### src/rtl/vref_pkg.sv
// Shared constants for the VREF power sequencer: FSM state encoding,
// default cycle counts, and the bandgap-monitor low-run length.
package vref_pkg;

    // State encoding is software visible through seq_state.
    typedef enum logic [2:0] {
        ST_OFF     = 3'd0,
        ST_LDO_UP  = 3'd1,
        ST_VREF_UP = 3'd2,
        ST_ON      = 3'd3,
        ST_PWR_DN  = 3'd4,
        ST_ERR     = 3'd5
    } vref_state_e;

    localparam int LDO_SETTLE_CYC_DEF = 64;
    localparam int BG_TIMEOUT_CYC_DEF = 1024;
    localparam int DN_HOLD_CYC_DEF    = 8;

    // Consecutive synchronized bg-low samples in ON that count as a bandgap loss.
    localparam int BG_MON_LOW_CYC     = 4;

    function automatic int max3(input int a, input int b, input int c);
        int m;
        m = (a > b) ? a : b;
        return (m > c) ? m : c;
    endfunction

endpackage

### src/rtl/vref_sync2.sv
// Two-flop synchronizer for a single asynchronous level, resets to 0.
module vref_sync2 (
    input  logic vref_pclk,
    input  logic vref_rst_n,
    input  logic i_d,
    output logic o_q
);

    logic r_meta;
    logic r_q;

    // Two back-to-back flops; r_meta may go metastable, r_q is the settled copy.
    always_ff @(posedge vref_pclk or negedge vref_rst_n) begin
        if (!vref_rst_n) begin
            r_meta <= 1'b0;
            r_q    <= 1'b0;
        end else begin
            r_meta <= i_d;
            r_q    <= r_meta;
        end
    end

    assign o_q = r_q;

endmodule

### src/rtl/vref_seq_ctrl.sv
// VREF power sequencer: OFF -> LDO_UP -> VREF_UP -> ON, with an ordered
// power-down through PWR_DN and a sticky bandgap-timeout error state.
// Optional feature macro VREF_SEQ_BG_MON_EN: while ON, a run of synchronized
// bandgap-low samples forces ERR. Undefined by default (monitor absent).
module vref_seq_ctrl
    import vref_pkg::*;
#(
    parameter int LDO_SETTLE_CYC = LDO_SETTLE_CYC_DEF,
    parameter int BG_TIMEOUT_CYC = BG_TIMEOUT_CYC_DEF,
    parameter int DN_HOLD_CYC    = DN_HOLD_CYC_DEF
) (
    input  logic       vref_pclk,
    input  logic       vref_rst_n,
    input  logic       req_on,
    input  logic [1:0] req_sc_mode,
    input  logic       err_clr,
    input  logic       bg_flag,
    output logic       ldo_en_o,
    output logic       vref_en_o,
    output logic [1:0] sc_mode_o,
    output logic       vref_ready,
    output logic       timeout_err,
    output logic [2:0] seq_state
);

    // One shared counter sized for the longest phase; it saturates at all-ones.
    localparam int CNT_MAX = max3(LDO_SETTLE_CYC, BG_TIMEOUT_CYC, DN_HOLD_CYC);
    localparam int CNT_W   = (CNT_MAX < 2) ? 1 : $clog2(CNT_MAX + 1);

    localparam logic [CNT_W-1:0] LDO_LAST = CNT_W'(LDO_SETTLE_CYC - 1);
    localparam logic [CNT_W-1:0] BG_LAST  = CNT_W'(BG_TIMEOUT_CYC - 1);
    localparam logic [CNT_W-1:0] DN_LAST  = CNT_W'(DN_HOLD_CYC - 1);

    logic              w_bg_s;
    vref_state_e       r_state;
    vref_state_e       w_nxt;
    logic [CNT_W-1:0]  r_cnt;

    logic              r_ldo_en;
    logic              r_vref_en;
    logic [1:0]        r_sc_mode;
    logic              r_ready;
    logic              r_terr;

    vref_sync2 u_bg_sync (
        .vref_pclk  (vref_pclk),
        .vref_rst_n (vref_rst_n),
        .i_d        (bg_flag),
        .o_q        (w_bg_s)
    );

`ifdef VREF_SEQ_BG_MON_EN
    localparam int               MON_W    = (BG_MON_LOW_CYC < 2) ? 1 : $clog2(BG_MON_LOW_CYC);
    localparam logic [MON_W-1:0] MON_LAST = MON_W'(BG_MON_LOW_CYC - 1);

    logic [MON_W-1:0] r_mon_cnt;

    // Count consecutive bg-low samples while ON; any high sample restarts the run.
    always_ff @(posedge vref_pclk or negedge vref_rst_n) begin
        if (!vref_rst_n)
            r_mon_cnt <= '0;
        else if (r_state != ST_ON || w_bg_s)
            r_mon_cnt <= '0;
        else if (r_mon_cnt != MON_LAST)
            r_mon_cnt <= r_mon_cnt + 1'b1;
    end
`endif

    // Next-state decode; a dropped req_on outranks every other exit from the up states.
    always_comb begin
        w_nxt = r_state;
        case (r_state)
            ST_OFF:     if (req_on) w_nxt = ST_LDO_UP;
            ST_LDO_UP:  if (r_cnt == LDO_LAST) w_nxt = ST_VREF_UP;
            ST_VREF_UP: begin
                if (w_bg_s)                 w_nxt = ST_ON;
                else if (r_cnt == BG_LAST)  w_nxt = ST_ERR;
            end
            ST_ON: begin
`ifdef VREF_SEQ_BG_MON_EN
                if (!w_bg_s && r_mon_cnt == MON_LAST) w_nxt = ST_ERR;
`endif
            end
            ST_PWR_DN:  if (r_cnt == DN_LAST) w_nxt = ST_OFF;
            ST_ERR:     if (err_clr) w_nxt = ST_OFF;
            default:    w_nxt = ST_OFF;
        endcase
        if (!req_on && (r_state inside {ST_LDO_UP, ST_VREF_UP, ST_ON}))
            w_nxt = ST_PWR_DN;
    end

    // Phase counter: restarts on every state change, otherwise counts up and saturates.
    always_ff @(posedge vref_pclk or negedge vref_rst_n) begin
        if (!vref_rst_n)
            r_cnt <= '0;
        else if (w_nxt != r_state)
            r_cnt <= '0;
        else if (r_cnt != {CNT_W{1'b1}})
            r_cnt <= r_cnt + 1'b1;
    end

    // State and outputs registered together so outputs follow the state they describe.
    always_ff @(posedge vref_pclk or negedge vref_rst_n) begin
        if (!vref_rst_n) begin
            r_state   <= ST_OFF;
            r_ldo_en  <= 1'b0;
            r_vref_en <= 1'b0;
            r_sc_mode <= 2'b00;
            r_ready   <= 1'b0;
            r_terr    <= 1'b0;
        end else begin
            r_state   <= w_nxt;
            r_ldo_en  <= (w_nxt inside {ST_LDO_UP, ST_VREF_UP, ST_ON, ST_PWR_DN});
            r_vref_en <= (w_nxt inside {ST_VREF_UP, ST_ON});
            r_sc_mode <= (w_nxt == ST_ON) ? req_sc_mode : 2'b00;
            r_ready   <= (w_nxt == ST_ON);
            r_terr    <= (w_nxt == ST_ERR);
        end
    end

    assign ldo_en_o    = r_ldo_en;
    assign vref_en_o   = r_vref_en;
    assign sc_mode_o   = r_sc_mode;
    assign vref_ready  = r_ready;
    assign timeout_err = r_terr;
    assign seq_state   = r_state;

endmodule
### config.mk
export PLATFORM = ihp-sg13g2
export DESIGN_NAME = vref_seq_ctrl
export DESIGN_NICKNAME = d
export VERILOG_FILES = /design/src/rtl/vref_pkg.sv /design/src/rtl/vref_sync2.sv /design/src/rtl/vref_seq_ctrl.sv
export SDC_FILE = /design/constraint.sdc
export NUM_CORES = 1
export LEC_CHECK = 0
export BUFFER_PORTS_ARGS = -buffer_cell sg13g2_buf_4
export CORE_UTILIZATION = 52
export CTS_BUF_LIST = sg13g2_buf_2 sg13g2_buf_4 sg13g2_buf_8
export DETAILED_ROUTE_END_ITERATION = 7
export GPL_TIMING_DRIVEN = 0
export PLACE_DENSITY_LB_ADDON = 0.12
export SLEW_MARGIN = 30
export SYNTH_ARGS = -nofsm -noshare
export SYNTH_HDL_FRONTEND = slang
export SYNTH_SLANG_ARGS = --single-unit
### constraint.sdc
create_clock -name vref_pclk -period 1.2 [get_ports vref_pclk]
set_input_delay 0.12 -clock vref_pclk [delete_from_list [all_inputs] [get_ports vref_pclk]]
set_output_delay 0.12 -clock vref_pclk [all_outputs]
set_load 0.02 [all_outputs]
# Word level (Yosys, flattened, before mapping)
# Cells that the tools add are included.
[totals] out_inout_bits=9 input_bits=7 word_cells=43 register_bits=22
[classes] n_reduce_logical=7 n_mux=11 n_eq_ne=15 addsub=1
[op_table] op="two-way mux 11 bit" count=2
[op_table] op="two-way mux 3 bit" count=7
[op_table] op="case mux 3 bit (6 select lines)" count=1
[op_table] op="== test 3 x 2 -> 1 bit, second input constant" count=4
[op_table] op="== test 3 bit, second input constant" count=4
[op_table] op="adder 11 x 1 -> 11 bit, second input constant" count=1
[op_table] op="== test 11 x 10 -> 1 bit, second input constant" count=1
[op_table] op="== test 11 x 3 -> 1 bit, second input constant" count=1
[op_table] op="== test 11 x 6 -> 1 bit, second input constant" count=1
[op_table] op="inequality test 11 bit, second input constant" count=1
[op_table] op="== test 3 x 1 -> 1 bit, second input constant" count=2
[op_table] op="nonzero test 2 bit" count=2
[op_table] op="nonzero test 4 bit" count=1
[op_table] op="logical NOT 3 bit" count=1
[op_table] op="inequality test 3 bit" count=1
[op_table] op="nonzero test 3 bit" count=1
[op_table] op="two-way mux 2 bit" count=1
[op_table] op="logical AND 1 bit" count=1
[op_table] op="logical NOT 1 bit" count=1

# Depth between registers and ports, before layout
# Gate-level depths: netlist of run 1.
[logic_depth] ltp_word=7 mapped_depth=7 mapped_depth_nobuf=5

# Modules after synthesis
# A second synthesis of run 1 with hierarchy kept.
[unflattened] cells_unflattened=127 area_unflattened_um2=2184.5
[by_module_without_submodules] module="vref_seq_ctrl" cells_each=125 area_each_um2=2086.5 instances=1 seq_area_each_um2=930.8
[by_module_without_submodules] module="vref_sync2" cells_each=2 area_each_um2=98.0 instances=1 seq_area_each_um2=98.0

# Worst setup path before layout of run 1
# Ideal clock, no wire load.
[synth_path] path_kind="register to register" startpoint="register r_state[0], in the netlist seq_state[0]" endpoint="register r_cnt[5]" arrival_ns=1.030 t_required_ns=1.082 n_path_buf=1 stages_incl_launch_ff=7 period_less_slack_ns=1.148 setup_time_ns=0.118 slack_ns=0.052 cell_sequence="dfrbpq_1 > inv_2 > nor4_1 > nor3_1 > a221oi_1 > buf_4 > and3_1"
[synth_between] elab_chain_len=6 word_cells_on_any_way=19 classes_between="eq/ne (6); mux (9); reduce/logical (4)"
[synth_rtl] item="from (decl)" line="vref_seq_ctrl.sv:35" source="vref_state_e r_state;"
[synth_rtl] item="from (signal assigned)" line="vref_seq_ctrl.sv:112" source="r_state <= w_nxt;"
[synth_rtl] item="two-way mux 3 bit (tied with other cells)" line="vref_seq_ctrl.sv:77" source="else if (r_cnt == BG_LAST) w_nxt = ST_ERR;"
[synth_rtl] item="two-way mux 3 bit / nonzero test 3 bit (equally long branches)" line="vref_seq_ctrl.sv:76, vref_seq_ctrl.sv:88"
[synth_rtl] item="case mux 3 bit (6 select lines) / logical AND 1 bit (equally long branches)" line="vref_seq_ctrl.sv:72, vref_seq_ctrl.sv:88"
[synth_rtl] item="two-way mux 3 bit" line="vref_seq_ctrl.sv:88" source="if (!req_on && (r_state inside {ST_LDO_UP, ST_VREF_UP, ST_ON}))"
[synth_rtl] item="inequality test 3 bit (*)" line="vref_seq_ctrl.sv:96" source="else if (w_nxt != r_state)"
[synth_rtl] item="two-way mux 11 bit / nonzero test 2 bit (equally long branches)"
[synth_rtl] item="to (signal assigned)" line="vref_seq_ctrl.sv:99" source="r_cnt <= r_cnt + 1'b1;"
[synth_rtl] item="to (decl)" line="vref_seq_ctrl.sv:37" source="logic [CNT_W-1:0] r_cnt;"
# Mark *: on every way between the ends. The rest lies on a longest branch, timed or not.
# A chain may end at the register's enable or synchronous reset.

# Final worst setup path of run 1
[layout_path] startpoint="register r_cnt[2]" endpoint="register r_cnt[5]"
[layout_between] elab_chain_len=7 word_cells_on_any_way=15 classes_between="add/sub (1); eq/ne (5); mux (8); reduce/logical (1)"
[layout_rtl] item="== test 11 x 10 -> 1 bit" line="vref_seq_ctrl.sv:77"
[layout_rtl] item="two-way mux 3 bit" line="vref_seq_ctrl.sv:77"
[layout_rtl] item="two-way mux 3 bit" line="vref_seq_ctrl.sv:76" source="if (w_bg_s) w_nxt = ST_ON;"
[layout_rtl] item="case mux 3 bit (6 select lines)" line="vref_seq_ctrl.sv:72" source="case (r_state)"
[layout_rtl] item="two-way mux 3 bit" line="vref_seq_ctrl.sv:88"
[layout_rtl] item="inequality test 3 bit" line="vref_seq_ctrl.sv:96"
[layout_rtl] item="two-way mux 11 bit / nonzero test 2 bit (equally long branches)"
# Parallel ways exist; a longest one is shown, timed or not. The select of a mux whose other input is x is not followed.

==> results of run 1 <==
[power groups by stage]
stage | registers (W) | logic (W) | clock network [W]
after floorplan | 0.00118 | 0.000278 | 0
after global placement | 0.00116 | 0.000454 | 0
after detailed placement | 0.00114 | 0.000499 | 0
after CTS | 0.00113 | 0.000674 | 0.000252
after global routing | 0.00115 | 0.000757 | 0.000281
final | 0.00115 | 0.000695 | 0.000247
[worst max-delay path, cell delays in order, from the launching register on]
cell	delay (ns)
dfrbpq_2	0.20
buf_1	0.08
and3_2	0.12
nand4_1	0.07
nand4_1	0.13
a221oi_1	0.28
buf_4	0.18
buf_8	0.08
and3_1	0.10
[area by class of cell]
type / instances / area [um^2]
Buffer: 4 / 59.9
Clock buffer: 5 / 45.4
Clock inverter: 3 / 16.3
Fill cell: 176 / 1080
Inverter: 6 / 34.5
Multi-Input combinational cell: 83 / 894
Sequential cell: 21 / 1050
Timing Repair Buffer: 49 / 564
[worst paths after layout]
path / endpoint / slack (ns)
worst max-delay path: r_cnt[5]$_DFFE_PN0P_ / -0.14
worst min-delay path: sc_mode_o[1]$_DFF_PN0_ / 0.07
worst max register to register: r_cnt[5]$_DFFE_PN0P_ / -0.14
worst min register to register: u_bg_sync.o_q$_DFF_PN0_ / 0.21
max in group asynchronous: r_cnt[3]$_DFFE_PN0P_ / 0.61
min in group asynchronous: r_cnt[9]$_DFFE_PN0P_ / 0.28
[sequential cells by signal (all words and copies together) (netlist names)]
register and count:
ldo_en_o 1, r_cnt 11, sc_mode_o 2, seq_state 2, timeout_err 1, u_bg_sync.o_q 1
u_bg_sync.r_meta 1, vref_en_o 1, vref_ready 1
[cell families (layout without fill, tap and decap cells)]
logic type	count (synthesis)	after routing
compound gates	14	14
xor+xnor	3	3
buf+inv	11	67
flops	21	21
mux	3	3
simple gates	63	63
[cell usage after synthesis (all sizes together)]
library cell,n,area share [%]
dfrbpq,21,51
and2,14,6.4
nand4,10,5.4
nand2,9,3.2
a21oi,6,2.7
inv,6,1.7
nand3,6,2.7
and3,5,3.2
buf,5,4.1
a21o,4,2.5
nor2,4,1.4
nor2b,4,2.0
mux2,3,2.7
nor4,3,2.2
xnor2,3,2.2
and4,2,1.4
nand2b,2,0.90
nor3,2,0.90
o21ai,2,0.90
or2,2,0.99
a221oi,1,0.72
a22oi,1,0.54
[metal layers]
metal | vias to the layer above | track usage, %
Metal1 | 533 | -
Metal2 | 488 | 16.8
Metal3 | 46 | 8.71
Metal4 | 0 | 0.0529
Metal5 | - | 0
[through the flow]
stage               setup TNS [ns]  util [%]  std cells
global placement            -0.354      59.5        130
floorplan                        0         -        115
global route                 -2.01      71.1        171
finish                       -1.27      71.1        171
detailed placement           -2.87      61.1        138
CTS                         -0.503      69.7        167
[what timing repair did]
action / 4_1_cts / 5_1_grt
hold buffers: 1 / 0
setup buffers: 22 / 8
pin swaps: 8 / 5
hold endpoints to repair: 1 / 0
setup endpoints to repair: 15 / 15
gates resized for setup: 28 / 9
==> run metrics, run 1 <==
status=complete, but fails checks; failing checks=setup timing; largest net degree at the start of global routing=9; detailed-route via count=1067; number of synthesized register bits=21; max-cap check violation count=0; TritonCTS clock tree=built; post-synthesis sequential area ratio=51.1%; Max Fclk=748 MHz; initial core utilization=53.7%; drt pass-1 iters=4; Synthesis Warnings=1; DR WL Metal4=218 um; Clk pwr share=11.8%; Hold Startpoint=req_sc_mode[1]; GRT Util Overall=6.11%; P_leak=87.4 nW; Final setup viols=13; routability cong.=0.450; setup ws final=-0.137 ns; first-pass GRT wire length=6180 um; H-tree levels=2; Mapped Area=2010 um^2; max-fanout violation count=0; Hold Path Class=in -> reg; Metal3 WL post-DR=1560 um; Reg clk slew, reported paths=0.07 ns; Worst-Margin Slew=0.266 ns; Final Power=0.00209 W; post-synthesis compound-gate area fraction=7.39%; RSZ-0062 raised after global routing=yes; Req. time, crit path=1.29 ns; Root Buffer=buf_2; critical-path maximum fanout=8; Hold Crit Depth=2; Crit. End Element=flip-flop; clock sinks=21; Final Skew=0.00840 ns; reg2reg path depth=8; clock buffer count from CTS=5; Net Sw Frac=25.2%; DRC=0; I/O pin total=16; Design Area, Final=2660 um^2; most common cell after layout, fill and taps aside=buf_1; Max-Slew Margin vs Limit=89.4%; Place WS=-0.322 ns; most frequent cells in the layout=buf_1, buf_4, and2_1; Crit. Startpoint=r_cnt[2]$_DFFE_PN0P_; syn_area_per_cell=17.5 um^2; Metal2 WL=2070 um; drt first-iter violations=145; Via-to-Cell Ratio=6.24; largest family of logic cells by synthesized area=simple AND/OR/NAND/NOR gates; antenna violations before repair=0; synth unique cells=30; fin crit share=111%; Critical Path AT=1.43 ns; Placed Area=2290 um^2; Syn Nets=122; cell area power density=784 nW/um^2; Hold Fails Final Rpt=0; area delta synth->final=32.4%; mux share of post-synthesis cell area=2.71%; gr ovfl total=0; Clock Latency Late Sink=0.20 ns; post-synthesis cell count=115; simple-gate portion of the synthesized area=30.7%; Max Used Layer=Metal4; Max Root-Sink Buffers=2; P_sw=0.000526 W; Die Height=97.2 um; Chip Width=97.2 um; Ant. Diodes=0; Core Rows=16; vias in the first global route=1000; core area=3740 um^2; Antenna Nets Post-Route=0; Logic pwr share=33.3%; Setup Crit Path Kind=reg -> reg; Avg WL per Cell=22.5 um; routed wire length=3850 um; P_int=0.00156 W; Slew Viols, Final=0; net total in the final layout=177; worst vdd ir=6.33 mV; die area=9450 um^2; Hold WS=0.0653 ns; startpoint types=flip-flop; Tmin final=1.34 ns; share of cells above drive strength 1=30.4%; Flop pwr share=54.9%; Post-DP HPWL=2430 um; XOR/XNOR Fraction of Synth Area=2.16%; reg2reg start=r_cnt[2]$_DFFE_PN0P_; port bufs=15; TAP cells=0
No activity file was read; power rests on OpenSTA's default activity.
==> run 2, diff against run 1 <==
Settings changed: CELL_PAD_IN_SITES_DETAIL_PLACEMENT from default to 0, CELL_PAD_IN_SITES_GLOBAL_PLACEMENT from default to 1, CORE_UTILIZATION 52 to 47.
Clock period 1.2 ns to 1.35 ns, I/O delays scaled along.
==> run metrics, run 2 (same netlist as run 1, synthesis figures left out) <==
status=completed; Final Power=0.00183 W (-12%); Critical Path AT=1.37 ns (-0.06 ns); startpoint types=flip-flop; Placed Area=2300 um^2 (+0.32%); core area=3920 um^2 (+4.7%); Hold Fails Final Rpt=0 (unchanged); Die Height=100 um (+3.3%); detailed-route via count=978 (-8.3%); Final setup viols=0 (-13); max-fanout violation count=0 (unchanged); Tmin final=1.29 ns (-0.0472 ns); first-pass GRT wire length=5880 um (-4.8%); Max Root-Sink Buffers=2 (unchanged); crit-path cells=buf_4, or2_1, a21o_1, a21o_1, a221oi_1, buf_4, buf_8, and3_1; Worst-Margin Slew=0.232 ns (-0.0337 ns); GRT Util Overall=5.35% (-0.76 points); Antenna Nets Post-Route=0 (unchanged); Clock Latency Late Sink=0.20 ns (about the same); vias in the first global route=966 (-3.4%); Avg WL per Cell=22.8 um (+1.5%); Reg clk slew, reported paths=0.07 ns (about the same); TritonCTS clock tree=built; Core Rows=16 (unchanged); die area=10100 um^2 (+6.7%); Design Area, Final=2510 um^2 (-5.7%); area delta synth->final=24.8%; Placed Cells=139 (+0.72%); Crit. End Element=flip-flop; Setup Crit Path Kind=reg -> reg; H-tree levels=2 (unchanged); CP peak stage delay=0.20 ns (-0.08 ns); P_leak=105 nW (+20%); Final Skew=0.0107 ns (+0.00228 ns); Slew Viols, Final=0 (unchanged); worst vdd ir=4.86 mV (-23%); clock buffer count from CTS=5 (unchanged); most common cell after layout, fill and taps aside=buf_4; Hold Path Class=in -> reg; filler-free cell count of the finished design=155 (-9.4%); port bufs=15 (unchanged); Fillers=207 (+18%); routed wire length=3540 um (-8.0%); most frequent cells in the layout=buf_4, and2_1, buf_1; hold endpoint=u_bg_sync.r_meta$_DFF_PN0_; TAP cells=0 (unchanged); Most flops, register=r_cnt; Hold WS=0.0269 ns (-0.0383 ns); reg2reg path depth=8 (unchanged); routability cong.=0.450 (about the same); Hold Startpoint=bg_flag; Req. time, crit path=1.43 ns (+0.14 ns); max-cap check violation count=0 (unchanged); fin crit share=95.6% (-16 points); reg-to-reg setup timing slack=0.06 ns (+0.20 ns); initial core utilization=51.3% (-2.4 points); Root Buffer=buf_2; hold buffers post-CTS=0 (-1); Post-DP HPWL=2550 um (+4.7%); Ant. Diodes=0 (unchanged); largest net degree at the start of global routing=9 (unchanged); Max Fclk=775 MHz (+3.7%); DRC=0 (unchanged); cell area power density=728 nW/um^2 (-7.1%); Slowest-stage cell, CP=dfrbpq_2; Chip Width=100 um (+3.3%); Largest register FFs=11 (unchanged); Hold Crit Depth=1 (-1); drt first-iter violations=58 (-60%); net total in the final layout=161 (-9.0%); Max-Slew Margin vs Limit=90.7% (+1.3 points); clock sinks=21 (unchanged); gr ovfl total=0 (unchanged); I/O pin total=16 (unchanged); Via-to-Cell Ratio=6.31 (+1.1%); antenna violations before repair=0 (unchanged); critical-path maximum fanout=8 (unchanged); Critical R2R Capture=r_cnt[5]$_DFFE_PN0P_; drt pass-1 iters=4 (unchanged); share of cells above drive strength 1=30.3% (-0.087 points); reg2reg start=seq_state[0]$_DFF_PN0_
==> run 2: cell types whose count changed in the layout (fill, tap and decap cells not counted), sizes merged <==
| cell | previous run | this run |
|---|---|---|
| dlygate4sd3 | 1 | 0 |
| buf | 57 | 42 |
==> run 2: how the worst max path moves through the flow <==
stage	from	to	slack [ns]
2_1_floorplan	seq_state[0]$_DFF_PN0_	r_cnt[5]$_DFFE_PN0P_	0.20
3_3_place_gp	seq_state[0]$_DFF_PN0_	r_cnt[5]$_DFFE_PN0P_	0.06
3_5_place_dp	r_cnt[10]$_DFFE_PN0P_	r_cnt[10]$_DFFE_PN0P_	-0.22
4_1_cts	seq_state[0]$_DFF_PN0_	r_cnt[10]$_DFFE_PN0P_	0.005
5_1_grt	seq_state[0]$_DFF_PN0_	r_cnt[5]$_DFFE_PN0P_	-0.001
6_report	seq_state[0]$_DFF_PN0_	r_cnt[5]$_DFFE_PN0P_	0.06
==> run 2: timing repair <==
action	in CTS	in global routing
hold endpoints to repair	0	0
pin swaps	3	6
endpoints found under the setup margin	11	11
gates resized for setup	11	16
gates cloned	0	0
setup buffers	7	3
==> run 2: worst max-delay path: cells and delay by family (launching register included) <==
kind            cells  cell delay [ns]
simple gates        2             0.23
buf+inv             3             0.33
compound gates      3             0.41
flops               1             0.20
==> run 2: routing by layer <==
layer	wire, um	track usage, %
Metal5	0	0
Metal4	151	0.148
Metal3	1440	7.91
Metal2	1950	14.1
==> run 2: layout make-up <==
cell class | count | area [um^2] | area share [%]
repair buffers | 33 | 428 | 17.1
clock inverters | 3 | 16.3 | 0.650
inverters | 6 | 34.5 | 1.37
multi-input cells | 83 | 880 | 35.0
plain buffers | 4 | 59.9 | 2.38
flip-flops and latches | 21 | 1050 | 41.7
clock buffers | 5 | 45.4 | 1.81
==> run 2: where the power goes <==
group	internal, W	switching, W	total [W]
Sequential	0.000966	0.0000374	0.00100
Clock	0.0000809	0.000139	0.000220
Combinational	0.000337	0.000269	0.000606
==> run 2: per-stage QoR <==
| step | utilization (%) | TNS [ns] | setup slack, ns |
|---|---|---|---|
| after floorplan | - | 0 | 0.202 |
| after global placement | 56.9 | 0 | 0.0602 |
| after detailed placement | 58.6 | -1.58 | -0.218 |
| after CTS | 62.1 | 0 | 0.00452 |
| after global routing | 64.1 | -0.00105 | -0.00105 |
| final | 64.1 | 0 | 0.0598 |
==> run 3, diff against run 2 <==
Settings changed: CORE_UTILIZATION 47 to 40, CTS_CLUSTER_SIZE from default to 4, PLACE_DENSITY_LB_ADDON 0.12 to 0.15.
==> run metrics, run 3 (same netlist as run 1, synthesis figures left out) <==
fin crit share=94.1% (-1.5 points); antenna violations before repair=0 (unchanged); Req. time, crit path=1.43 ns (about the same); Max Used Layer=Metal4; net total in the final layout=161 (unchanged); Design Area, Final=2540 um^2 (+1.2%); Slowest-stage cell, CP=dfrbpq_2; routed wire length=3380 um (-4.4%); Critical Path AT=1.35 ns (-0.02 ns); Chip Width=106 um (+5.5%); Buf/Inv on CP=3 (unchanged); clock sinks=21 (unchanged); max-fanout violation count=0 (unchanged); status=completed; CP peak stage delay=0.20 ns (about the same); Post-DP HPWL=2490 um (-2.5%); share of cells above drive strength 1=26.5% (-3.9 points); GRT Util Overall=4.47% (-0.87 points); initial core utilization=41.9% (-9.4 points); Placed Area=2290 um^2 (-0.32%); Hold Path Class=in -> reg; most common cell after layout, fill and taps aside=buf_4; Ant. Diodes=0 (unchanged); TAP cells=0 (unchanged); P_leak=158 nW (+51%); first-pass GRT wire length=5400 um (-8.2%); Most flops, register=r_cnt; Die Height=106 um (+5.5%); most frequent cells in the layout=buf_4, dfrbpq_1, and2_1; Max-Slew Margin vs Limit=91.0% (+0.24 points); max-cap check violation count=0 (unchanged); Slew Viols, Final=0 (unchanged); CP top delay family=simple AND/OR/NAND/NOR gates; Most Frequent Cell on Critical Path=buf_8; TNS Setup=0 ns (unchanged); Via-to-Cell Ratio=6.01 (-4.8%); cell area power density=724 nW/um^2 (-0.56%); clock buffer count from CTS=5 (unchanged); drt first-iter violations=116 (+100%); core area=4800 um^2 (+23%); DR WL Metal4=139 um (-7.9%); Place WS=-0.161 ns (+0.0573 ns); Max Fclk=787 MHz (+1.5%); Metal3 WL post-DR=1440 um (-0.49%); Antenna Nets Post-Route=0 (unchanged); largest net degree at the start of global routing=9 (unchanged); Core Rows=18 (+2); Avg WL per Cell=21.8 um (-4.4%); Root Buffer=buf_4; Largest register FFs=11 (unchanged); DRC=0 (unchanged); crit-path cells=and4_1, buf_8, buf_8, and3_2, buf_8, a22oi_1, o21ai_1, mux2_1; port bufs=15 (unchanged); Setup Crit Path Kind=reg -> reg; Final Power=0.00184 W (+0.58%); routability cong.=0.459 (+2.1%); H-tree levels=2 (unchanged); setup ws final=0.0794 ns (+0.0196 ns); Clock Latency Late Sink=0.19 ns (about the same); I/O pin total=16 (unchanged); Metal2 WL=1810 um (-7.1%); die area=11200 um^2 (+11%); Worst-Margin Slew=0.226 ns (-0.00590 ns); Max Root-Sink Buffers=2 (unchanged); Tmin final=1.27 ns (-0.0196 ns); TritonCTS clock tree=built; Crit. End Element=flip-flop; area delta synth->final=26.2%; gr ovfl total=0 (unchanged); final core area utilization=52.9% (-11 points); Final setup viols=0 (unchanged); startpoint types=flip-flop; worst vdd ir=4.64 mV (-4.5%); detailed-route via count=931 (-4.8%); Hold Fails Final Rpt=0 (unchanged); Final Skew=0.00428 ns (-0.00640 ns); critical-path maximum fanout=8 (unchanged); Reg clk slew, reported paths=0.04 ns (-0.03 ns); drt pass-1 iters=4 (unchanged); vias in the first global route=927 (-4.0%)
## run 3: per-layer routing
layer,vias up,GRT usage (%)
Metal5,-,0
Metal4,0,0
Metal3,26,6.79
Metal2,404,11.7
Metal1,501,-
## run 3: final timing paths
kind                                       startpoint                         end  slack [ns]  cells after the start
min reg2reg                u_bg_sync.r_meta$_DFF_PN0_     u_bg_sync.o_q$_DFF_PN0_        0.20                      0
max in group asynchronous                  vref_rst_n       timeout_err$_DFF_PN0_        0.46                      4
min in group asynchronous                  vref_rst_n        r_cnt[6]$_DFFE_PN0P_        0.36                      2
max                              r_cnt[2]$_DFFE_PN0P_          ldo_en_o$_DFF_PN0_        0.08                      8
max reg2reg                      r_cnt[2]$_DFFE_PN0P_          ldo_en_o$_DFF_PN0_        0.08                      8
min                                           bg_flag  u_bg_sync.r_meta$_DFF_PN0_        0.03                      1
## run 3: area by class of cell
cell class	count	area [um^2]
clock buffers	5	72.6
inverters	6	34.5
fillers	277	2260
flip-flops and latches	21	1040
multi-input cells	83	876
clock inverters	3	16.3
plain buffers	5	83.5
repair buffers	32	421
## run 3: what timing repair did
action | 4_1_cts | 5_1_grt
gates resized for setup | 8 | 12
setup buffers | 6 | 5
endpoints found under the setup margin | 8 | 14
hold buffers | 0 | 0
gates cloned | 0 | 0
pin swaps | 2 | 7
## run 3: per-stage QoR
stage / hold slack (ns) / cells
2_1_floorplan: 0.167 / 115
3_3_place_gp: 0.187 / 130
3_5_place_dp: 0.186 / 138
4_1_cts: 0.0240 / 152
5_1_grt: 0.0138 / 155
6_report: 0.0300 / 155
## run 3: power breakdown
group	total [W]	internal [W]	switching (W)
clock network	0.000284	0.000143	0.000141
logic	0.000546	0.000300	0.000246
registers	0.00101	0.000969	0.0000401
total	0.00184	0.00141	0.000428
## run 3: worst register-to-register path, delay by kind of cell (launching register included)
family                 cells  stage delay, ns
flip-flops                 1            0.20
buffers and inverters      3            0.23
AO/OA/AOI/OAI              2            0.22
AND/OR/NAND/NOR            2            0.32
multiplexers               1            0.19
